The PDK used here is IHP SG13G2 with a modified .lib file: the timing, capacitance and power values were changed, while the .lef, .gds and wire RC files are unchanged. All results below are for the modified .lib, and differ from what the original PDK gives.

<file path="src/rtl/hept_stage_sequencer_if.sv">
// Handshake bundle between the HEPT stage sequencer, the myproject top
// above it, and the four kernel sub-stages below it.
//   ap_start/ap_done/ap_ready/ap_idle : upward ap_ctrl_hs interface
//   st_start/st_ready/st_done         : per-stage ap_ctrl_hs, bit 0 = tq,
//                                       1 = tk, 2 = dist, 3 = norm
// slave  : sequencer view
// master : view of the block driving ap_start and emulating the stages
interface hept_stage_sequencer_if;
    logic       ap_start;
    logic       ap_done;
    logic       ap_ready;
    logic       ap_idle;
    logic [3:0] st_start;
    logic [3:0] st_ready;
    logic [3:0] st_done;

    modport master (
        output ap_start,
        input  ap_done,
        input  ap_ready,
        input  ap_idle,
        input  st_start,
        output st_ready,
        output st_done
    );

    modport slave (
        input  ap_start,
        output ap_done,
        output ap_ready,
        output ap_idle,
        output st_start,
        input  st_ready,
        input  st_done
    );
endinterface

</file>
<file path="src/rtl/hept_stage_sequencer.sv">
// Sequences the HEPT kernel sub-stages (transpose Q, transpose K,
// pairwise_dist_sq_rbf, mask_and_normalize) over their ap_ctrl_hs
// handshakes, records per-stage cycle counts and watches each stage for
// a hang.
// Ports:
//   ap_clk, ap_rst_n   clock, async active-low reset
//   ctl                handshake bundle (slave view)
//   timeout_cycles     watchdog limit, 0 disables
//   err_clr            leave ERR back to IDLE
//   err, err_stage     ERR flag and index of the stage that timed out
//   cyc_tq..cyc_norm   latched cycle count of the last run of each stage
//
// state | meaning
// ------+--------------------------------------------------------------
// IDLE  | waiting for ap_start, ap_idle high
// TQ    | stage 0 (transpose Q) running
// TK    | stage 1 (transpose K) running
// DIST  | stage 2 (pairwise_dist_sq_rbf) running
// NORM  | stage 3 (mask_and_normalize) running
// DONE  | one-cycle ap_done/ap_ready pulse
// ERR   | a stage hit the watchdog limit, waiting for err_clr
module hept_stage_sequencer #(
    parameter int CNT_W      = 16,
    parameter int TIMEOUT_EN = 1
) (
    input  logic                 ap_clk,
    input  logic                 ap_rst_n,
    hept_stage_sequencer_if.slave ctl,
    input  logic [CNT_W-1:0]     timeout_cycles,
    input  logic                 err_clr,
    output logic                 err,
    output logic [1:0]           err_stage,
    output logic [CNT_W-1:0]     cyc_tq,
    output logic [CNT_W-1:0]     cyc_tk,
    output logic [CNT_W-1:0]     cyc_dist,
    output logic [CNT_W-1:0]     cyc_norm
);

    localparam bit               WD_ON   = (TIMEOUT_EN != 0);
    localparam logic [CNT_W-1:0] CNT_ONE = CNT_W'(1);

    typedef enum logic [2:0] {
        S_IDLE,
        S_TQ,
        S_TK,
        S_DIST,
        S_NORM,
        S_DONE,
        S_ERR
    } state_t;

    state_t           state, state_nxt, stage_nxt;
    logic             in_stage;
    logic [1:0]       idx;
    logic             stage_done;
    logic             wd_hit;
    logic             acc;
    logic [CNT_W-1:0] cnt;
    logic [CNT_W-1:0] cyc_r [4];
    logic [3:0]       st_start_c;
    logic [1:0]       err_stage_r;

    // Which stage is active and which state follows it.
    always_comb begin
        in_stage  = 1'b0;
        idx       = 2'd0;
        stage_nxt = S_IDLE;
        case (state)
            S_TQ:   begin in_stage = 1'b1; idx = 2'd0; stage_nxt = S_TK;   end
            S_TK:   begin in_stage = 1'b1; idx = 2'd1; stage_nxt = S_DIST; end
            S_DIST: begin in_stage = 1'b1; idx = 2'd2; stage_nxt = S_NORM; end
            S_NORM: begin in_stage = 1'b1; idx = 2'd3; stage_nxt = S_DONE; end
            default: ;
        endcase
    end

    assign stage_done = in_stage && ctl.st_done[idx];

    // A done arriving on the limit cycle takes priority over the timeout.
    assign wd_hit = WD_ON && in_stage && (timeout_cycles != '0)
                    && (cnt == timeout_cycles) && !stage_done;

    always_ff @(posedge ap_clk or negedge ap_rst_n) begin
        if (!ap_rst_n) begin
            state <= S_IDLE;
        end else begin
            state <= state_nxt;
        end
    end

    always_comb begin
        state_nxt  = state;
        st_start_c = '0;
        case (state)
            S_IDLE: begin
                if (ctl.ap_start) state_nxt = S_TQ;
            end
            S_TQ, S_TK, S_DIST, S_NORM: begin
                st_start_c[idx] = !acc;
                if (stage_done)  state_nxt = stage_nxt;
                else if (wd_hit) state_nxt = S_ERR;
            end
            S_DONE: state_nxt = S_IDLE;
            S_ERR: begin
                if (err_clr) state_nxt = S_IDLE;
            end
            default: state_nxt = S_IDLE;
        endcase
    end

    // Counter is loaded with 1 on entry so the first stage cycle counts
    // as 1 and the done cycle is included in the latched value.
    always_ff @(posedge ap_clk or negedge ap_rst_n) begin
        if (!ap_rst_n) begin
            acc         <= 1'b0;
            cnt         <= '0;
            err_stage_r <= 2'd0;
            for (int i = 0; i < 4; i++) cyc_r[i] <= '0;
        end else begin
            case (state)
                S_IDLE: begin
                    acc <= 1'b0;
                    cnt <= ctl.ap_start ? CNT_ONE : '0;
                end
                S_TQ, S_TK, S_DIST, S_NORM: begin
                    if (stage_done) begin
                        cyc_r[idx] <= cnt;
                        acc        <= 1'b0;
                        cnt        <= (state == S_NORM) ? '0 : CNT_ONE;
                    end else begin
                        if (st_start_c[idx] && ctl.st_ready[idx]) acc <= 1'b1;
                        if (cnt != '1) cnt <= cnt + CNT_ONE;
                        if (wd_hit) err_stage_r <= idx;
                    end
                end
                default: begin
                    acc <= 1'b0;
                    cnt <= '0;
                end
            endcase
        end
    end

    assign ctl.st_start = st_start_c;
    assign ctl.ap_idle  = (state == S_IDLE);
    assign ctl.ap_done  = (state == S_DONE);
    assign ctl.ap_ready = (state == S_DONE);
    assign err          = WD_ON && (state == S_ERR);
    assign err_stage    = err_stage_r;
    assign cyc_tq       = cyc_r[0];
    assign cyc_tk       = cyc_r[1];
    assign cyc_dist     = cyc_r[2];
    assign cyc_norm     = cyc_r[3];

endmodule

</file>
<file path="src/flat_wrapper.sv">
// flat-port wrapper written by rule: the top's interface ports become plain ports
module hept_stage_sequencer_flat 
#(
    parameter int CNT_W      = 16,
    parameter int TIMEOUT_EN = 1
)
  (ap_clk, ap_rst_n, timeout_cycles, err_clr, err, err_stage, cyc_tq, cyc_tk, cyc_dist, cyc_norm, ctl_ap_start, ctl_ap_done, ctl_ap_ready, ctl_ap_idle, ctl_st_start, ctl_st_ready, ctl_st_done);
  hept_stage_sequencer_if ctl_i ();
  input  logic ap_clk;
  input  logic ap_rst_n;
  input  logic [CNT_W-1:0] timeout_cycles;
  input  logic err_clr;
  output logic err;
  output logic [1:0] err_stage;
  output logic [CNT_W-1:0] cyc_tq;
  output logic [CNT_W-1:0] cyc_tk;
  output logic [CNT_W-1:0] cyc_dist;
  output logic [CNT_W-1:0] cyc_norm;
  input wire logic [$bits(ctl_i.ap_start)-1:0] ctl_ap_start;
  output wire logic [$bits(ctl_i.ap_done)-1:0] ctl_ap_done;
  output wire logic [$bits(ctl_i.ap_ready)-1:0] ctl_ap_ready;
  output wire logic [$bits(ctl_i.ap_idle)-1:0] ctl_ap_idle;
  output wire logic [$bits(ctl_i.st_start)-1:0] ctl_st_start;
  input wire logic [$bits(ctl_i.st_ready)-1:0] ctl_st_ready;
  input wire logic [$bits(ctl_i.st_done)-1:0] ctl_st_done;
  assign ctl_i.ap_start = ctl_ap_start;
  assign ctl_ap_done = ctl_i.ap_done;
  assign ctl_ap_ready = ctl_i.ap_ready;
  assign ctl_ap_idle = ctl_i.ap_idle;
  assign ctl_st_start = ctl_i.st_start;
  assign ctl_i.st_ready = ctl_st_ready;
  assign ctl_i.st_done = ctl_st_done;
  hept_stage_sequencer #(.CNT_W(CNT_W), .TIMEOUT_EN(TIMEOUT_EN)) u_core (.ap_clk(ap_clk), .ap_rst_n(ap_rst_n), .ctl(ctl_i), .timeout_cycles(timeout_cycles), .err_clr(err_clr), .err(err), .err_stage(err_stage), .cyc_tq(cyc_tq), .cyc_tk(cyc_tk), .cyc_dist(cyc_dist), .cyc_norm(cyc_norm));
endmodule
</file>
<file path="config.mk">
export PLATFORM = ihp-sg13g2
export DESIGN_NAME = hept_stage_sequencer_flat
export DESIGN_NICKNAME = d
export VERILOG_FILES = /design/src/rtl/hept_stage_sequencer_if.sv /design/src/rtl/hept_stage_sequencer.sv /design/src/flat_wrapper.sv
export SDC_FILE = /design/constraint.sdc
export NUM_CORES = 1
export LEC_CHECK = 0
export BUFFER_PORTS_ARGS = -buffer_cell sg13g2_buf_2
export CORE_ASPECT_RATIO = 1.75
export CORE_MARGIN = 20
export CORE_UTILIZATION = 40
export DETAILED_ROUTE_END_ITERATION = 12
export GPL_ROUTABILITY_DRIVEN = 0
export LIB_FILES = /design/modified/sg13g2_stdcell_typ_1p20V_25C.lib
export PLACE_DENSITY = 0.63
export SYNTH_ARGS = -nofsm -noshare
export SYNTH_HDL_FRONTEND = slang
export SYNTH_SLANG_ARGS = --single-unit
</file>
<file path="constraint.sdc">
create_clock -name ap_clk -period 1.35 [get_ports ap_clk]
set_clock_uncertainty 0.2 [all_clocks]
set_input_delay 0.405 -clock ap_clk [delete_from_list [all_inputs] [get_ports ap_clk]]
set_output_delay 0.405 -clock ap_clk [all_outputs]
set_load 0.02 [all_outputs]
</file>
<file path="ihp-sg13g2_excerpts/config.mk">
# From ihp-sg13g2/config.mk (excerpt)
# A value set with ?= is a default, which the design's own settings replace.
export DONT_USE_CELLS += \
sg13g2_lgcp_1 \
sg13g2_sighold \
sg13g2_slgcp_1 \
sg13g2_dfrbp_2
export IO_PLACER_V ?= Metal2
export IO_PLACER_H ?= Metal3
export CORE_MARGIN ?= 17.5
export PLACE_DENSITY ?= 0.65
export MIN_ROUTING_LAYER    ?= Metal2
export MAX_ROUTING_LAYER    ?= Metal5
</file>
<file path="ihp-sg13g2_excerpts/tech.lef">
# From ihp-sg13g2/lef/sg13g2_tech.lef (excerpt)
LAYER Metal1
  TYPE ROUTING ;
  DIRECTION HORIZONTAL ;
  PITCH 0.42 ;
  WIDTH 0.16 ;
END Metal1
LAYER Metal2
  TYPE ROUTING ;
  DIRECTION VERTICAL ;
  PITCH 0.48 ;
  WIDTH 0.20 ;
END Metal2
LAYER Metal3
  TYPE ROUTING ;
  DIRECTION HORIZONTAL ;
  PITCH 0.42 ;
  WIDTH 0.20 ;
END Metal3
LAYER Metal4
  TYPE ROUTING ;
  DIRECTION VERTICAL ;
  PITCH 0.48 ;
  WIDTH 0.20 ;
END Metal4
LAYER Metal5
  TYPE ROUTING ;
  DIRECTION HORIZONTAL ;
  PITCH 0.42 ;
  WIDTH 0.20 ;
END Metal5
# From ihp-sg13g2/lef/sg13g2_stdcell.lef (excerpt)
SITE CoreSite
  CLASS CORE ;
  SIZE 0.48 BY 3.78 ;
END CoreSite
</file>
<file path="ihp-sg13g2_excerpts/setRC.tcl">
# From ihp-sg13g2/setRC.tcl (excerpt)
# Resistance in kohm and capacitance in pF, per um of wire. Final timing uses extracted values instead.
set_layer_rc -layer Metal2 -resistance 2.53519E-03 -capacitance 1.69121E-04
set_layer_rc -layer Metal3 -resistance 1.54329E-03 -capacitance 1.82832E-04
set_layer_rc -layer Metal4 -resistance 6.31424E-04 -capacitance 1.66454E-04
set_layer_rc -layer Metal5 -resistance 6.84051E-04 -capacitance 8.57431E-05
set_wire_rc -signal -resistance 2.07259E-03 -capacitance 1.73072E-04
set_wire_rc -clock -resistance 2.48603E-03 -capacitance 1.44812E-04
</file>
<file path="ihp-sg13g2_excerpts/modified/cells.lib">
/* modified .lib: these are not the original PDK's values */
/* Excerpt of the modified library that the flow read. Cells: for some kinds of gate, the type with
   the most total area after synthesis (run 1). Some cells of the worst setup path after layout (run
   1) are included. Some of that path's arcs have their delay table, with only the index points near
   the path's slews and loads. Further tables are examples, with their first few index points only.
   Other cells, attributes and tables are omitted. */
/* /design/modified/sg13g2_stdcell_typ_1p20V_25C.lib (modified) */
library (sg13g2_stdcell_typ_1p20V_25C) {
  delay_model : table_lookup;
  capacitive_load_unit (1,pf);
  leakage_power_unit : "1pW";
  time_unit : "1ns";
  voltage_unit : "1V";
  nom_voltage : 1.2;
  power_lut_template (POWER_7x7ds1) {
    variable_1 : input_transition_time;
    variable_2 : total_output_net_capacitance;
  }
  lu_table_template (TIMING_DELAY_7x7ds1) {
    variable_1 : input_net_transition;
    variable_2 : total_output_net_capacitance;
  }
  power_lut_template (passive_POWER_7x1ds1) {
    variable_1 : input_transition_time;
  }
  cell (sg13g2_a21oi_1) {
    area : 9.072;
    cell_leakage_power : 139.662;
    pin (Y) {
      direction : "output";
      function : "!((A1*A2)+B1)";
      timing () {
        related_pin : "A1";
        timing_sense : negative_unate;
        timing_type : combinational;
        cell_rise (TIMING_DELAY_7x7ds1) {
          index_1 ("0.0186, 0.0966");
          index_2 ("0.001, 0.0234, 0.039");
          values ( \
            "0.0436265, 0.166194, 0.249924", \
            "0.0675625, 0.196381, 0.280506" \
          );
        }
      }
    }
    pin (A1) {
      direction : "input";
      capacitance : 0.00316462;
    }
    pin (A2) {
      direction : "input";
      capacitance : 0.00320196;
    }
    pin (B1) {
      direction : "input";
      capacitance : 0.0030222;
    }
  }
  cell (sg13g2_and4_1) {
    area : 14.5152;
    cell_leakage_power : 206.596;
    pin (X) {
      direction : "output";
      function : "(A*B*C*D)";
      timing () {
        related_pin : "A";
        timing_sense : positive_unate;
        timing_type : combinational;
        cell_rise (TIMING_DELAY_7x7ds1) {
          index_1 ("0.0186, 0.0966");
          index_2 ("0.001, 0.0234, 0.039");
          values ( \
            "0.111507, 0.192717, 0.237374", \
            "0.140983, 0.222865, 0.267442" \
          );
        }
      }
    }
    pin (A) {
      direction : "input";
      capacitance : 0.00274893;
    }
    pin (B) {
      direction : "input";
      capacitance : 0.00289512;
    }
    pin (C) {
      direction : "input";
      capacitance : 0.00288978;
    }
    pin (D) {
      direction : "input";
      capacitance : 0.00289901;
    }
  }
  cell (sg13g2_buf_1) {
    area : 7.2576;
    cell_leakage_power : 180.92;
    pin (X) {
      direction : "output";
      function : "A";
      timing () {
        related_pin : "A";
        timing_sense : positive_unate;
        timing_type : combinational;
        cell_rise (TIMING_DELAY_7x7ds1) {
          index_1 ("0.0186, 0.0966, 0.174");
          index_2 ("0.001, 0.0234, 0.039");
          values ( \
            "0.0293235, 0.0680358, 0.0937457", \
            "0.0489548, 0.0880445, 0.113796", \
            "0.0612349, 0.10076, 0.126462" \
          );
        }
      }
    }
    pin (A) {
      direction : "input";
      capacitance : 0.00199178;
    }
  }
  cell (sg13g2_dfrbpq_1) {
    area : 48.9888;
    cell_leakage_power : 939.349;
    pin (Q) {
      direction : "output";
      function : "IQ";
    }
    pin (CLK) {
      direction : "input";
      capacitance : 0.00221574;
      internal_power () {
        rise_power (passive_POWER_7x1ds1) {
          index_1 ("0.0186, 0.0966");
          values ( \
            "0.0108259, 0.0104473" \
          );
        }
      }
    }
    pin (D) {
      direction : "input";
      capacitance : 0.0011357;
    }
    pin (RESET_B) {
      direction : "input";
      capacitance : 0.00406933;
    }
    ff (IQ,IQN) {
      clear : "RESET_B'";
      clocked_on : "CLK";
      next_state : "D";
    }
  }
  cell (sg13g2_dfrbpq_2) {
    area : 50.8032;
    pin (Q) {
      direction : "output";
      function : "IQ";
      timing () {
        related_pin : "CLK";
        timing_sense : non_unate;
        timing_type : rising_edge;
        cell_rise (TIMING_DELAY_7x7ds1) {
          index_1 ("0.0186, 0.0966, 0.174");
          index_2 ("0.001, 0.0468, 0.078");
          values ( \
            "0.169154, 0.241637, 0.285632", \
            "0.207078, 0.279553, 0.323514", \
            "0.233022, 0.305481, 0.3494" \
          );
        }
      }
    }
    pin (CLK) {
      direction : "input";
      capacitance : 0.00222325;
    }
    pin (D) {
      direction : "input";
      capacitance : 0.00113862;
    }
    pin (RESET_B) {
      direction : "input";
      capacitance : 0.00410458;
    }
    ff (IQ,IQN) {
      clear : "RESET_B'";
      clocked_on : "CLK";
      next_state : "D";
    }
  }
  cell (sg13g2_inv_1) {
    area : 5.4432;
    cell_leakage_power : 61.1131;
    pin (Y) {
      direction : "output";
      function : "!(A)";
      timing () {
        related_pin : "A";
        timing_sense : negative_unate;
        timing_type : combinational;
        cell_rise (TIMING_DELAY_7x7ds1) {
          index_1 ("0.0186, 0.0966");
          index_2 ("0.001, 0.0234");
          values ( \
            "0.0125445, 0.0517871", \
            "0.0242984, 0.0777012" \
          );
        }
      }
    }
    pin (A) {
      direction : "input";
      capacitance : 0.00217926;
    }
  }
  cell (sg13g2_mux2_1) {
    area : 18.144;
    cell_leakage_power : 369.509;
    pin (X) {
      direction : "output";
      function : "(!S*A0)+(S*A1)";
      timing () {
        related_pin : "A0";
        timing_sense : positive_unate;
        timing_type : combinational;
        cell_rise (TIMING_DELAY_7x7ds1) {
          index_1 ("0.0186, 0.0966");
          index_2 ("0.001, 0.0234");
          values ( \
            "0.0528785, 0.100146", \
            "0.0766482, 0.124138" \
          );
        }
      }
      internal_power () {
        related_pin : "S";
        rise_power (POWER_7x7ds1) {
          index_1 ("0.0186, 0.0966");
          index_2 ("0.001, 0.0234, 0.039");
          values ( \
            "0.0105291, 0.0109705, 0.0110024", \
            "0.0104231, 0.0108422, 0.01091" \
          );
        }
      }
    }
    pin (A0) {
      direction : "input";
      capacitance : 0.00297519;
    }
    pin (A1) {
      direction : "input";
      capacitance : 0.00308653;
    }
    pin (S) {
      direction : "input";
      capacitance : 0.00540383;
    }
  }
  cell (sg13g2_nand2_1) {
    area : 7.2576;
    cell_leakage_power : 107.244;
    pin (Y) {
      direction : "output";
      function : "!(A*B)";
      timing () {
        related_pin : "A";
        timing_sense : negative_unate;
        timing_type : combinational;
        cell_fall (TIMING_DELAY_7x7ds1) {
          index_1 ("0.0186, 0.0966");
          index_2 ("0.001, 0.0234");
          values ( \
            "0.0289433, 0.119176", \
            "0.050814, 0.158975" \
          );
        }
      }
    }
    pin (A) {
      direction : "input";
      capacitance : 0.00271277;
    }
    pin (B) {
      direction : "input";
      capacitance : 0.00279943;
    }
  }
  cell (sg13g2_nor2_1) {
    area : 7.2576;
    cell_leakage_power : 106.971;
    pin (Y) {
      direction : "output";
      function : "!(A+B)";
    }
    pin (A) {
      direction : "input";
      capacitance : 0.00276702;
    }
    pin (B) {
      direction : "input";
      capacitance : 0.00265634;
    }
  }
  cell (sg13g2_nor3_1) {
    area : 9.072;
    pin (Y) {
      direction : "output";
      function : "!(A+B+C)";
      timing () {
        related_pin : "C";
        timing_sense : negative_unate;
        timing_type : combinational;
        cell_rise (TIMING_DELAY_7x7ds1) {
          index_1 ("0.0186, 0.0966");
          index_2 ("0.001, 0.0234, 0.039");
          values ( \
            "0.0351808, 0.163778, 0.251211", \
            "0.0511539, 0.182605, 0.270381" \
          );
        }
      }
    }
    pin (A) {
      direction : "input";
      capacitance : 0.00273999;
    }
    pin (B) {
      direction : "input";
      capacitance : 0.00275026;
    }
    pin (C) {
      direction : "input";
      capacitance : 0.00263787;
    }
  }
  cell (sg13g2_o21ai_1) {
    area : 9.072;
    cell_leakage_power : 141.837;
    pin (Y) {
      direction : "output";
      function : "!((A1+A2)*B1)";
      timing () {
        related_pin : "A1";
        timing_sense : negative_unate;
        timing_type : combinational;
        cell_rise (TIMING_DELAY_7x7ds1) {
          index_1 ("0.0186, 0.0966");
          index_2 ("0.001, 0.0234, 0.039");
          values ( \
            "0.0641678, 0.214682, 0.317745", \
            "0.0915344, 0.245791, 0.349125" \
          );
        }
      }
    }
    pin (A1) {
      direction : "input";
      capacitance : 0.00364127;
    }
    pin (A2) {
      direction : "input";
      capacitance : 0.00360785;
    }
    pin (B1) {
      direction : "input";
      capacitance : 0.0034664;
    }
  }
  cell (sg13g2_or2_1) {
    area : 9.072;
    cell_leakage_power : 233.237;
    pin (X) {
      direction : "output";
      function : "(A+B)";
      timing () {
        related_pin : "A";
        timing_sense : positive_unate;
        timing_type : combinational;
        cell_rise (TIMING_DELAY_7x7ds1) {
          index_1 ("0.0186, 0.0966");
          index_2 ("0.001, 0.0234, 0.039");
          values ( \
            "0.052421, 0.113777, 0.15417", \
            "0.0869833, 0.148826, 0.189268" \
          );
        }
      }
    }
    pin (A) {
      direction : "input";
      capacitance : 0.00190094;
    }
    pin (B) {
      direction : "input";
      capacitance : 0.00176878;
    }
  }
  cell (sg13g2_xor2_1) {
    area : 14.5152;
    cell_leakage_power : 255.047;
    pin (X) {
      direction : "output";
      function : "(A^B)";
      timing () {
        related_pin : "A";
        timing_sense : non_unate;
        timing_type : combinational;
        cell_rise (TIMING_DELAY_7x7ds1) {
          index_1 ("0.0186, 0.0966");
          index_2 ("0.001, 0.0234");
          values ( \
            "0.0510918, 0.16588", \
            "0.0759855, 0.194677" \
          );
        }
      }
      internal_power () {
        related_pin : "B";
        rise_power (POWER_7x7ds1) {
          index_1 ("0.0186, 0.0966, 0.174");
          index_2 ("0.001, 0.0234, 0.039");
          values ( \
            "0.00994488, 0.0093589, 0.00905595", \
            "0.0089696, 0.00889191, 0.00869617", \
            "0.00875177, 0.00878141, 0.00863776" \
          );
        }
      }
    }
    pin (A) {
      direction : "input";
      capacitance : 0.00563036;
    }
    pin (B) {
      direction : "input";
      capacitance : 0.0050329;
    }
  }
}
</file>
The following results are with the modified .lib, not the original.
After elaboration in Yosys (flattened, before gate mapping)
Index checks and enable logic that the tools add are counted.
{"block": "totals", "reg_bits": 86, "in_bits": 28, "out_inout_bits": 74, "wordCells": 72}
{"block": "classes", "addsub": 1, "order_cmp": 4, "n_eq_ne": 13, "mux": 28, "n_bitwise": 3, "n_reduce_logical": 15}
{"cell": "64-bit bitwise mux", "count": 1}
{"cell": "16-bit two-way mux", "count": 3}
{"cell": "16-bit demux with 2-bit select", "count": 1}
{"cell": "16-bit case mux with 2 select lines", "count": 1}
{"cell": "16-bit by 1-bit adder with 16-bit output (second input constant)", "count": 1}
{"cell": "16-bit equality test", "count": 1}
{"cell": "16-bit inequality test (second input constant)", "count": 1}
{"cell": "16-bit nonzero test", "count": 1}
{"cell": "3-bit two-way mux", "count": 4}
{"cell": "3-bit case mux with 4 select lines", "count": 1}
{"cell": "1-bit two-way mux", "count": 10}
{"cell": "3-bit equality test (second input constant)", "count": 3}
{"cell": "3-bit by 1-bit inequality test with 1-bit output (second input constant)", "count": 3}
{"cell": "3-bit case mux with 3 select lines", "count": 1}
{"cell": "1-bit logical AND", "count": 7}
{"cell": "1-bit binary-select mux with 2-bit select", "count": 3}
{"cell": "3-bit by 2-bit equality test with 1-bit output (second input constant)", "count": 2}
{"cell": "2-bit case mux with 3 select lines", "count": 1}
{"cell": "3-bit AND reduction", "count": 2}
{"cell": "4-bit AND", "count": 1}
{"cell": "4-bit two-way mux", "count": 1}
{"cell": "2-bit inequality test (second input constant)", "count": 2}
{"cell": "4-bit OR reduction", "count": 1}
{"cell": "3-bit by 1-bit equality test with 1-bit output (second input constant)", "count": 1}
{"cell": "10 further kinds", "count": 11}

Depth between registers and ports, before layout
Gate-level depths: netlist (run 1).
{"block": "logic_depth", "ltp_word": 14, "depth_mapped": 7, "mapped_depth_nobuf": 5}

Least setup slack after synthesis (run 1)
No wires, ideal clock.
{"block": "synth_timing", "kind": "input port to flip-flop", "from": "in ctl_st_done[2]", "to": "reg u_core.err_stage_r[0], in the netlist u_core.err_stage[0]", "setup_ns": 0.117, "arrival_ns": 1.089, "required_time_ns": 1.033, "path_slack_ns": -0.056, "path_stages": 5, "path_buffers": 0, "path_cell_list": "nand2_1 > nand3_1 > a221oi_1 > nand4_1 > mux2_1"}
{"block": "synth_between", "elab_chain_len": 6, "word_cells_on_any_way": 7, "cone_classes": "2 x mux; 1 x bitwise; 4 x reduce/logical"}
{"item": "start: declaration", "line_no": "flat_wrapper.sv:25", "rtl": "input wire logic [$bits(ctl_i.st_done)-1:0] ctl_st_done;"}
{"item": "1-bit binary-select mux with 2-bit select *", "line_no": "hept_stage_sequencer.sv:77", "rtl": "assign stage_done = in_stage && ctl.st_done[idx];"}
{"item": "1-bit two-way mux (not written as such) *", "line_no": "hept_stage_sequencer.sv:77"}
{"item": "1-bit logical AND *", "line_no": "hept_stage_sequencer.sv:77"}
{"item": "1-bit logical NOT", "line_no": "hept_stage_sequencer.sv:81", "rtl": "&& (cnt == timeout_cycles) && !stage_done;"}
{"item": "1-bit logical AND", "line_no": "hept_stage_sequencer.sv:81"}
{"item": "3-bit AND reduction (no source line) *"}
{"item": "end signal: assignment", "line_no": "hept_stage_sequencer.sv:133", "rtl": "if (wd_hit) err_stage_r <= idx;"}
{"item": "end: declaration", "line_no": "hept_stage_sequencer.sv:61", "rtl": "logic [1:0] err_stage_r;"}
Mark *: on every way between the ends. The rest lies on a longest branch, timed or not. The select of a mux whose other input is x is not followed.
A chain may end at the register's enable or synchronous reset.

Worst setup path in the final report (run 1)
{"block": "layout_timing", "from": "reg u_core.state[0]", "to": "out ctl_st_start[2]"}
{"block": "layout_between", "elab_chain_len": 8, "word_cells_on_any_way": 13, "cone_classes": "2 x order compare; 4 x eq/ne; 4 x mux; 1 x bitwise; 2 x reduce/logical"}
{"item": "start: declaration", "line_no": "hept_stage_sequencer.sv:52", "rtl": "state_t state, state_nxt, stage_nxt;"}
{"item": "start signal: assignment", "line_no": "hept_stage_sequencer.sv:87", "rtl": "state <= state_nxt;"}
{"item": "3-bit equality test or 3-bit by 2-bit equality test with 1-bit output (tied branches)", "line_no": "hept_stage_sequencer.sv:68, hept_stage_sequencer.sv:94"}
{"item": "2-bit case mux with 3 select lines", "line_no": "hept_stage_sequencer.sv:68", "rtl": "case (state)"}
{"item": "2-bit by 3-bit < comparator with 1-bit output (not written as such) or 2-bit by 1-bit greater-or-equal comparator with 1-bit output (tied branches)", "line_no": "hept_stage_sequencer.sv:99", "rtl": "st_start_c[idx] = !acc;"}
{"item": "1-bit logical AND (not written as such)", "line_no": "hept_stage_sequencer.sv:99"}
{"item": "1-bit two-way mux (not written as such)", "line_no": "hept_stage_sequencer.sv:99"}
{"item": "1-bit demux with 2-bit select", "line_no": "hept_stage_sequencer.sv:99"}
{"item": "4-bit AND (no source line)"}
{"item": "4-bit two-way mux *", "line_no": "hept_stage_sequencer.sv:94", "rtl": "case (state)"}
{"item": "end: declaration", "line_no": "flat_wrapper.sv:23", "rtl": "output wire logic [$bits(ctl_i.st_start)-1:0] ctl_st_start;"}
Mark *: on every way between the ends. The rest lies on a longest branch, timed or not.

Cells and area after synthesis (run 1), for the excerpt's cell types
{"cell_type": "dfrbpq_1", "count": 86, "area_um2": 4213.0}
{"cell_type": "mux2_1", "count": 63, "area_um2": 1143.1}
{"cell_type": "xor2_1", "count": 18, "area_um2": 261.3}
{"cell_type": "buf_1", "count": 30, "area_um2": 217.7}
{"cell_type": "nor2_1", "count": 23, "area_um2": 166.9}
{"cell_type": "a21oi_1", "count": 17, "area_um2": 154.2}
{"cell_type": "o21ai_1", "count": 14, "area_um2": 127.0}
{"cell_type": "nand2_1", "count": 17, "area_um2": 123.4}
{"cell_type": "nor3_1", "count": 11, "area_um2": 99.8}
{"cell_type": "and4_1", "count": 4, "area_um2": 58.1}
{"cell_type": "inv_1", "count": 5, "area_um2": 27.2}
{"cell_type": "or2_1", "count": 2, "area_um2": 18.1}
{"cell_type": "types not in the excerpt (19)", "count": 62, "area_um2": 718.4}
{"cell_type": "all cells", "count": 352, "area_um2": 7328.2}

Cell delays on the worst setup path of the routed design (run 1)
Extracted parasitics: loads include the wires, and delays are computed at the effective capacitance, not at the whole load.
{"block": "layout_launch", "kind": "flip-flop to output port", "launch_clock_arrival_ns": 0.1528}
{"cell_type": "dfrbpq_2", "pins": "CLK to Q", "edges": "rise to rise", "wire_delay_in_ns": 0.0000, "input_slew_ns": 0.0137, "fanout": 2, "output_load_pF": 0.0156, "cell_delay_ns": 0.1898}
{"cell_type": "buf_2", "pins": "A to X", "edges": "rise to rise", "wire_delay_in_ns": 0.0004, "input_slew_ns": 0.0451, "fanout": 8, "output_load_pF": 0.0358, "cell_delay_ns": 0.0718}
{"cell_type": "buf_1", "pins": "A to X", "edges": "rise to rise", "wire_delay_in_ns": 0.0001, "input_slew_ns": 0.0484, "fanout": 4, "output_load_pF": 0.0176, "cell_delay_ns": 0.0655}
{"cell_type": "nand2_1", "pins": "A to Y", "edges": "rise to fall", "wire_delay_in_ns": 0.0001, "input_slew_ns": 0.0468, "fanout": 2, "output_load_pF": 0.0099, "cell_delay_ns": 0.0751}
{"cell_type": "nor3_1", "pins": "C to Y", "edges": "fall to rise", "wire_delay_in_ns": 0.0001, "input_slew_ns": 0.0668, "fanout": 1, "output_load_pF": 0.0067, "cell_delay_ns": 0.0783}
{"cell_type": "buf_2", "pins": "A to X", "edges": "rise to rise", "wire_delay_in_ns": 0.0001, "input_slew_ns": 0.0791, "fanout": 1, "output_load_pF": 0.0257, "cell_delay_ns": 0.0725}
{"block": "layout_capture", "arrival_ns": 0.7070, "required_time_ns": 0.7450, "path_slack_ns": 0.0380}

The following results are with the modified .lib, not the original.
==> run_results.csv, run 1 <==
group,metric,value,unit
outcome,outcome,"finished with violations",
outcome,violations,"fanout limit",
clock_network,clk_pin_slew,10,ps
worst_setup_path,crit_type,"flip-flop to output port",
clock_network,clkLatencyLatePin,150,ps
timing,drv_fanout,1,
drt,wire_per_inst,31.08,µm
clock_network,cts_tree,"done",
synthesis,ys_seq_area_share,57.49,%
worst_setup_path,cp.required,750,ps
worst_setup_path,worst-path-max-fanout,8,
worst_setup_path,cp.depth,5,
worst_setup_path,r2r_cells,7,
synthesis,synth_top_area_cell,"dfrbpq_1",
power,power.leakage,1071,nW
clock_network,cts.sink_count,86,
grt,grt_start_max_net_pins,17,
timing,setup_ws,38.04,ps
drt,viasPerCell,5.967,
place,placed_area,8597,µm²
floorplan,ios,102,
synthesis,synthesis.nets,380,
worst_setup_path,crit_family,"buffers and inverters",
clock_network,cts_made_buffers,17,
worst_setup_path,crit_path_max_incr_delay,190,ps
synthesis,avgSynthCellArea,20.82,µm²
cells_and_area,nFillCells,982,
grt,first_global_vias,3388,
clock_network,cts_root_buffer,"buf_8",
cells_and_area,multi_input_area,2823,µm²
synthesis,synth_area,7328,µm²
grt,grt_antenna_before_repair,0,
synthesis,yosysTopAreaCellShare,57.49,%
drt,vias,3121,
cells_and_area,instances_no_fill,523,
cells_and_area,antenna_cells,0,
cells_and_area,layout.cells.most_common,"buf_2",
synthesis,netlist_top_cells_area,"dfrbpq_1, mux2_1, xor2_1",
worst_setup_path,critPathSlowestCell,"dfrbpq_2",
synthesis,synthDistinctLibCells,31,
cells_and_area,layout_common_cells,"buf_2, dfrbpq_1, mux2_1",
cells_and_area,stdcell_area,9455,µm²
floorplan,die_x,142.3,µm
synthesis,yosysWarningCount,1,
drt,drc,0,
clock_network,hold_buffers,0,
timing,rsz0062_at_grt,"yes",
clock_network,clk_path_buf_depth,2,
place,hpwl,13080,µm
grt,grt_pass1_wl,24520,µm
timing,period_share,97.18,%
place,dp_slack,-67.08,ps
timing,setup_viol,0,
cells_and_area,area_growth,29.02,%
timing,slew_headroom,89.76,%
place,dp.cells,495,
power,report.power.total,0.009193,W
power,pwr_density_cell,972.3,nW/µm²
grt,grt_util_all_layers,7.384,%
timing,tightest_slew,256.8,ps
worst_setup_path,cp_cell_sequence,"buf_2, buf_1, nand2_1, nor3_1, buf_2",
worst_setup_path,end_kind,"output port",
timing,slew_violations,0,
timing,max_freq,0.7622,GHz
drt,antenna_left,0,
grt,grt-ovfl-total,0,
timing,fin_crit,1312,ps
synthesis,syn_inst,352,
job,maxCapViolations,0,
floorplan,fp.dieH,219.1,µm
place,port_buffers,101,
worst_setup_path,cp_num_buf_inv,3,
floorplan,initial_core_util,41.42,%
drt,wirelength,16260,µm
floorplan,design.die.area,31180,µm²
floorplan,core_area,17690,µm²
cells_and_area,nets,543,
cells_and_area,ff_latch_area,4220,µm²
clock_network,htreeDepth,4,
synthesis,synth_comb_area_leader,"multiplexers",
synthesis,synth-compound-area-share,5.223,%
worst_setup_path,start_kind,"flip-flop",
worst_hold_path,min_path_cells,1,
power,vdd_drop_max,0.01265,V
synthesis,synthXorXnorAreaFrac,4.556,%
synthesis,ys_ff_latch,86,
drt,drtIter0Drc,185,
synthesis,synth-simple-area-share,13.05,%
drt,dr.pass1.iters,4,
timing,hold_violations,0,
worst_hold_path,hp-class,"flip-flop to flip-flop",
synthesis,synth_ff_type,"dfrbpq_1",
cells_and_area,drive_above_1_share,30.02,%
synthesis,muxShareOfSynthArea,15.60,%
worst_setup_path,crit_top_cell,"buf_2",
worst_setup_path,crit_arrival,710,ps
floorplan,taps,0,
floorplan,rows,46,
-- through the flow --
stage | util (%) | hold slack (ps) | setup TNS, ps
6_report | 53.44 | 74.35 | 0
5_1_grt | 53.44 | 83.75 | -1.221
4_1_cts | 53.38 | 77.64 | 0
3_5_place_dp | 48.58 | 72.76 | -184.7
3_3_place_gp | 48.58 | 73.65 | -103.0
2_1_floorplan | - | 103.2 | -99.03
-- layer usage --
layer,global-route usage (%),wire (µm),up-vias
Metal5,0,0,-
Metal4,0,222,0
Metal3,11.22,6977,56
Metal2,19.14,9055,1436
Metal1,-,-,1629
-- worst register-to-register path, stage delays in order, from the launching register on --
cell and delay, ps:
dfrbpq_2 220, buf_1 80, buf_1 80, nand2b_1 60, nand2_1 50, nor4_1 150, buf_1 170, mux2_1 140
-- cell type report --
| cell class | instances | share of cell area [%] |
|---|---|---|
| sequential | 86 | 44.64 |
| inverter | 6 | 0.3646 |
| multi-input combinational | 228 | 29.86 |
| timing repair buffer | 176 | 16.25 |
| clock buffer | 27 | 8.885 |
-- cell usage after synthesis, types with 5 or more instances --
cell type and number:
o21ai_1 14, nand3_1 8, nand4_1 6, nor3_1 11, and2_1 6, nor4_1 9
xor2_1 18, inv_1 5, a21oi_1 17, mux2_1 63, xnor2_1 5, dfrbpq_1 86
nand2_1 17, buf_1 30, nor2_1 23
-- state kept, by name, summed over array words and instances, names as in the netlist --
signal and cells:
u_core.cnt 16, u_core.cyc_dist 16, u_core.cyc_norm 16, u_core.cyc_tk 16, u_core.cyc_tq 16, u_core.state 3
u_core.err_stage 2, u_core.acc 1
-- power breakdown --
part / internal, W / switching [W]
logic: 0.000969 / 0.000870
registers: 0.00369 / 0.000122
clock network: 0.00285 / 0.000692
-- worst paths after layout --
kind	start	to	slack, ps
min	u_core.cyc_tq[7]	u_core.cyc_tq[7]	70
max	u_core.state[0]	ctl_st_start[2]	40
min reg2reg	u_core.cyc_tq[7]	u_core.cyc_tq[7]	70
min in group asynchronous	ap_rst_n	u_core.state[0]	240
max reg2reg	u_core.state[2]	u_core.cyc_tq[2]	100
max in group asynchronous	ap_rst_n	u_core.cyc_tk[2]	460
-- logic make-up (layout without fill, tap and decap cells) --
group | after synthesis | after routing
AND/OR/NAND/NOR | 103 | 103
multiplexers | 63 | 63
flip-flops | 86 | 86
XOR/XNOR | 23 | 23
AO/OA/AOI/OAI | 39 | 39
buffers and inverters | 38 | 209
-- what timing repair did --
action / in CTS / in global routing
setup buffers: 1 / 0
setup endpoints to repair: 1 / 17
cloned: 0 / 0
gates resized for setup: 1 / 4
Note: power is estimated with default switching activity, not from simulation.
==> inputs of run 2 (changes only) <==
- CORE_MARGIN: 20 -> 22
- CORE_UTILIZATION: 40 -> 49
- PLACE_DENSITY: 0.63 -> 0.76
The following results are with the modified .lib, not the original.
==> run_results.csv, run 2 (synthesized netlist as in run 1, its figures left out) <==
group,metric,value,unit
outcome,outcome,"finished with violations",
outcome,violations,"fanout limit",
clock_network,cts_root_buffer,"buf_8",
timing,rsz0062_at_grt,"no",
grt,grt_util_all_layers,8.253,%
power,vdd_drop_max,0.009244,V
clock_network,clk_pin_slew,10,ps
worst_setup_path,critPathSlowestCell,"dfrbpq_2",
grt,grt-ovfl-total,0,
timing,slew_violations,0,
power,seqPwrFrac,41.8,%
cells_and_area,drive_above_1_share,28.41,%
clock_network,clkLatencyLatePin,150,ps
floorplan,die_x,136.4,µm
timing,setup_viol,0,
clock_network,cts_made_buffers,17,
place,hpwl,13410,µm
drt,wire_per_inst,31.37,µm
drt,drtIter0Drc,173,
cells_and_area,antenna_cells,0,
power,switchingPower,0.001647,W
clock_network,htreeDepth,4,
drt,drc,0,
power,power.leakage,722.1,nW
grt,first_global_vias,3305,
cells_and_area,layout.cells.most_common,"buf_2",
clock_network,hold_buffers,0,
worst_setup_path,cp_cell_sequence,"buf_1, inv_1, nand2_1, nor3_1, buf_2",
power,internal_power,0.007466,W
floorplan,rows,42,
worst_setup_path,cp_num_buf_inv,3,
worst_setup_path,worst-path-max-fanout,8,
floorplan,taps,0,
power,swShare,18.07,%
timing,drv_fanout,1,
worst_hold_path,hp-class,"flip-flop to flip-flop",
worst_setup_path,cp.required,750,ps
drt,dr.pass1.iters,4,
floorplan,fp.dieH,205.8,µm
grt,grt_antenna_before_repair,0,
clock_network,cts.sink_count,86,
cells_and_area,area_growth,28.77,%
drt,wirelength,16560,µm
cells_and_area,ff_latch_area,4217,µm²
power,p_comb_share,19.6,%
cells_and_area,nets,548,
worst_setup_path,start_kind,"flip-flop",
floorplan,core_area,14630,µm²
grt,grt_pass1_wl,24290,µm
job,maxCapViolations,0,
power,pwr_density_cell,965.8,nW/µm²
worst_setup_path,crit_family,"flip-flops",
grt,grt_start_max_net_pins,17,
timing,slew_headroom,92.45,%
timing,worst_hold_slack,74.20,ps
power,clkPwrFrac,38.7,%
power,report.power.total,0.009114,W
drt,vias,3223,
floorplan,ios,102,
clock_network,cts_tree,"done",
worst_setup_path,crit_type,"flip-flop to output port",
floorplan,initial_core_util,50.09,%
timing,fin_crit,1293,ps
timing,period_share,95.81,%
cells_and_area,layout_common_cells,"buf_2, dfrbpq_1, buf_1",
cells_and_area,multi_input_area,2821,µm²
cells_and_area,nFillCells,707,
worst_setup_path,end_kind,"output port",
floorplan,design.die.area,28080,µm²
clock_network,clk_path_buf_depth,2,
worst_setup_path,crit_arrival,690,ps
timing,hold_violations,0,
drt,antenna_left,0,
worst_setup_path,crit_path_max_incr_delay,210,ps
timing,max_freq,0.7731,GHz
drt,viasPerCell,6.104,
timing,tightest_slew,189.3,ps
place,port_buffers,101,
-- run 2: changes by cell type in the layout (fill, tap and decap cells not counted) --
cell / before / now
buf_2: 123 / 122
buf_8: 3 / 1
and4_2: 0 / 1
nand2_2: 3 / 2
buf_4: 3 / 1
and4_1: 4 / 3
dfrbpq_2: 4 / 2
dfrbpq_1: 82 / 84
buf_1: 58 / 68
nand2_1: 15 / 16
-- run 2: timing repair --
item / 4_1_cts / 5_1_grt
pin swaps: 0 / 0
endpoints found under the hold margin: 0 / 0
gates resized for setup: 1 / 2
setup buffers: 0 / 1
endpoints found under the setup margin: 5 / 8
-- run 2: layer usage --
layer   vias to the layer above  global-route usage [%]  routed length (µm)
Metal1                     1646                       -                   -
Metal2                     1475                   22.75                9414
Metal3                      102                   11.38                6476
Metal4                        0                  0.1331                 672
Metal5                        -                       0                   0
-- run 2: worst paths after layout --
kind | from | endpoint | slack (ps) | cells past startpoint
setup / recovery | u_core.state[1] | ctl_st_start[0] | 60 | 5
hold / removal | u_core.cyc_norm[7] | u_core.cyc_norm[7] | 70 | 1
setup reg to reg | u_core.cnt[12] | u_core.cnt[2] | 100 | 5
hold reg to reg | u_core.cyc_norm[7] | u_core.cyc_norm[7] | 70 | 1
max in group asynchronous | ap_rst_n | u_core.cyc_norm[14] | 450 | 3
min in group asynchronous | ap_rst_n | u_core.cyc_tq[6] | 220 | 1
-- run 2: worst reg2reg max path: stages, from the launching register on --
cell	delay [ps]
dfrbpq_1	240
and4_1	200
and4_2	260
a21oi_1	110
xnor2_1	90
nor2_1	30
-- run 2: power groups by stage --
| stage | clock network (W) | logic [W] | registers [W] |
|---|---|---|---|
| floorplan | 0 | 0.00114 | 0.00383 |
| global placement | 0 | 0.00173 | 0.00382 |
| detailed placement | 0 | 0.00177 | 0.00383 |
| CTS | 0.00357 | 0.00177 | 0.00382 |
| global route | 0.00364 | 0.00192 | 0.00382 |
| finish | 0.00352 | 0.00178 | 0.00381 |
-- run 2: cell type report --
| cell class | count | area share (%) |
|---|---|---|
| multi-input cells | 228 | 29.90 |
| clock buffers | 27 | 8.902 |
| inverters | 6 | 0.3653 |
| repair buffers | 181 | 16.15 |
| flip-flops and latches | 86 | 44.68 |
-- run 2: through the flow --
| stage | setup TNS (ps) | worst slack, ps | util, % | cell area, µm² | cells |
|---|---|---|---|---|---|
| 3_5_place_dp | -18.73 | -15.61 | 58.67 | 8584 | 500 |
| 3_3_place_gp | 0 | 12.17 | 58.67 | 8584 | 500 |
| 6_report | 0 | 56.51 | 64.50 | 9437 | 528 |
| 5_1_grt | 0 | 2.315 | 64.50 | 9437 | 528 |
| 4_1_cts | 0 | 13.35 | 64.42 | 9426 | 527 |
| 2_1_floorplan | -99.03 | -49.51 | - | 7332 | 352 |
==> inputs of run 3 (changes only) <==
--- a/config.mk
+++ b/config.mk
@@ -7,2 +7,3 @@
 export LEC_CHECK = 0
+export ABC_AREA = 1
 export BUFFER_PORTS_ARGS = -buffer_cell sg13g2_buf_2
==> constraint.sdc (replaced) <==
create_clock -name ap_clk -period 1.35 [get_ports ap_clk]
set_clock_uncertainty 0.2 [all_clocks]
set_input_delay 0.3375 -clock ap_clk [delete_from_list [all_inputs] [get_ports ap_clk]]
set_output_delay 0.3375 -clock ap_clk [all_outputs]
set_load 0.02 [all_outputs]
The following results are with the modified .lib, not the original.
==> run_results.csv, run 3 <==
group,metric,value,unit
synthesis,yosysTopAreaCellShare,56.84,%
synthesis,synth_ff_type,"dfrbpq_1",
worst_setup_path,cp_cell_sequence,"inv_4, nor3_2, nand2_2, nor4_2, nand2_2, nor4_2, buf_1, nor2_1, nor2_1, nor2b_1",
worst_setup_path,end_kind,"flip-flop",
worst_setup_path,start_kind,"flip-flop",
drt,viasPerCell,5.908,
grt,gr-max-usage-layer,"Metal2",
floorplan,design.die.area,28310,µm²
floorplan,core_area,14710,µm²
worst_setup_path,reg2reg_to,"u_core.cnt[4]",
timing,tightest_slew,169.5,ps
outcome,violations,"fanout limit",
timing,setup_ws,70.54,ps
floorplan,taps,0,
place,placed_area,8499,µm²
grt,grt_pass1_wl,25240,µm
synthesis,ys_ff_latch,86,
grt,first_global_vias,3618,
drt,drc,0,
drt,antenna_left,0,
synthesis,avgSynthCellArea,16.88,µm²
worst_setup_path,r2r_start,"u_core.cnt[2]",
drt,vias,3533,
cells_and_area,layout.cells.most_common,"nor2_1",
timing,slew_headroom,93.24,%
clock_network,cts.sink_count,86,
worst_setup_path,worst-path-max-fanout,8,
drt,wl_metal4,433,µm
worst_setup_path,crit_type,"flip-flop to flip-flop",
floorplan,fp.dieH,206.7,µm
grt,grt_start_max_net_pins,17,
synthesis,synth-simple-area-share,24.58,%
synthesis,muxShareOfSynthArea,0,%
worst_setup_path,critPathSlowestCell,"dfrbpq_1",
grt,gr-usage-metal2,22.67,%
drt,wire_per_inst,27.36,µm
timing,hold_violations,0,
worst_hold_path,min_path_cells,2,
clock_network,clk_path_buf_depth,2,
timing,drv_fanout,1,
worst_hold_path,hp-class,"flip-flop to flip-flop",
synthesis,synthesis.nets,467,
grt,use_metal3,11.24,%
cells_and_area,area_growth,26.54,%
cells_and_area,layout_common_cells,"nor2_1, buf_2, dfrbpq_1",
drt,drtIter0Drc,181,
power,pwr_density_cell,1367,nW/µm²
worst_setup_path,ff2ff_setup_slack,70,ps
cells_and_area,nets,618,
clock_network,cts_made_buffers,17,
drt,dr.pass1.iters,4,
synthesis,netlist_top_cells_area,"dfrbpq_1, nor2_1, a21oi_1",
drt,dr_wl_metal3,6391,µm
grt,grt_antenna_before_repair,0,
synthesis,synthXorXnorAreaFrac,2.546,%
worst_setup_path,crit_arrival,1110,ps
synthesis,ys_seq_area_share,56.84,%
worst_hold_path,min_to,"u_core.err_stage[1]",
cells_and_area,drive_above_1_share,31.44,%
grt,grt-ovfl-total,0,
synthesis,synth_area,7412,µm²
grt,grt_util_all_layers,8.170,%
cells_and_area,utilization,63.77,%
timing,slew_violations,0,
synthesis,syn_inst,439,
clock_network,clk_pin_slew,10,ps
place,port_buffers,101,
worst_hold_path,min_from,"u_core.err_stage[1]",
synthesis,synth-compound-area-share,9.791,%
timing,setup_viol,0,
power,vdd_drop_max,0.008097,V
place,dp_slack,30.48,ps
job,maxCapViolations,0,
timing,max_freq,0.7816,GHz
synthesis,synth_top_area_cell,"dfrbpq_1",
cells_and_area,antenna_cells,0,
grt,grt_use_metal4,0.4535,%
worst_setup_path,crit_path_max_incr_delay,240,ps
synthesis,synthDistinctLibCells,27,
timing,fin_crit,1279,ps
drt,wirelength,16360,µm
drt,wl_metal2,9536,µm
clock_network,cts_tree,"done",
synthesis,yosysWarningCount,1,
clock_network,cts_root_buffer,"buf_8",
power,power.leakage,714.3,nW
worst_setup_path,cp.required,1180,ps
floorplan,rows,42,
clock_network,htreeDepth,4,
floorplan,die_x,137.0,µm
cells_and_area,stdcell_area,9379,µm²
place,hpwl,13060,µm
synthesis,yosysMostFrequentCell,"nor2_1",
floorplan,ios,102,
floorplan,initial_core_util,50.39,%
synthesis,synth_common_cells,"nor2_1, dfrbpq_1, a21oi_1, inv_1, nor3_1",
clock_network,clkLatencyLatePin,150,ps
synthesis,synth_comb_area_leader,"simple AND/OR/NAND/NOR gates",
outcome,outcome,"finished with violations",
timing,period_share,94.77,%
power,report.power.total,0.01282,W
worst_setup_path,r2r_cells,10,
clock_network,hold_buffers,0,
==> run 3: cell types whose count changed after synthesis, moves of 7 or more <==
cell,delta
buf_1,-26
a21oi_2,+11
a21oi_1,+41
o21ai_1,-14
nor2_2,+10
nor2_1,+101
nand3_1,-7
nor3_1,+19
mux2_1,-63
xor2_1,-8
inv_1,+29
nor3_2,+11
buf_2,+7
==> run 3: cells by family after synthesis <==
family / Yosys count
AOI/OAI and AO/OA: 72
xor gates and xnor gates: 13
buffers and inverters: 57
DFF: 86
and+or+nand+nor: 211
==> run 3: power breakdown <==
group / internal (W) / switching (W)
clock network: 0.00285 / 0.000694
registers: 0.00487 / 0.000411
logic: 0.00196 / 0.00204
total: 0.00967 / 0.00314
==> run 3: critical path: cells and delay by family, from the launching register on <==
kind / cells / cell delay [ps]
buf+inv: 2 / 140
flops: 1 / 240
simple gates: 8 / 570
==> run 3: cell type report <==
| cell class | instances | area [µm²] |
|---|---|---|
| timing repair buffer | 148 | 1310 |
| inverter | 41 | 261.3 |
| fill | 762 | 5329 |
| sequential | 86 | 4217 |
| multi-input combinational | 296 | 2751 |
| clock buffer | 27 | 840.1 |
==> run 3: worst max path at each step <==
stage,startpoint,to,slack (ps),cells after the start
floorplan,u_core.cnt[1],u_core.cnt[5],240,9
global placement,u_core.cnt[1],u_core.cnt[6],60,10
detailed placement,u_core.cnt[1],u_core.cnt[12],30,10
CTS,u_core.cnt[1],u_core.cnt[12],20,10
global route,u_core.state[1],u_core.state[2],-10,11
finish,u_core.cnt[2],u_core.cnt[4],70,10
==> run 3: repair_timing <==
action	in CTS	in global routing
setup buffers	0	3
gates resized for setup	0	4
setup endpoints to repair	0	28
==> run 3: through the flow <==
step / setup TNS (ps) / instances / hold slack, ps
floorplan: 0 / 439 / 56.43
global route: -25.36 / 598 / 73.65
detailed placement: 0 / 568 / 52.79
finish: 0 / 598 / 58.68
CTS: 0 / 595 / 58.90
global placement: 0 / 568 / 50.73
==> run 3: per-layer routing <==
metal	share of wire [%]	vias up
Metal4	2.6	0
Metal3	39	78
Metal2	58	1636
Metal5	0	-
Metal1	-	1819
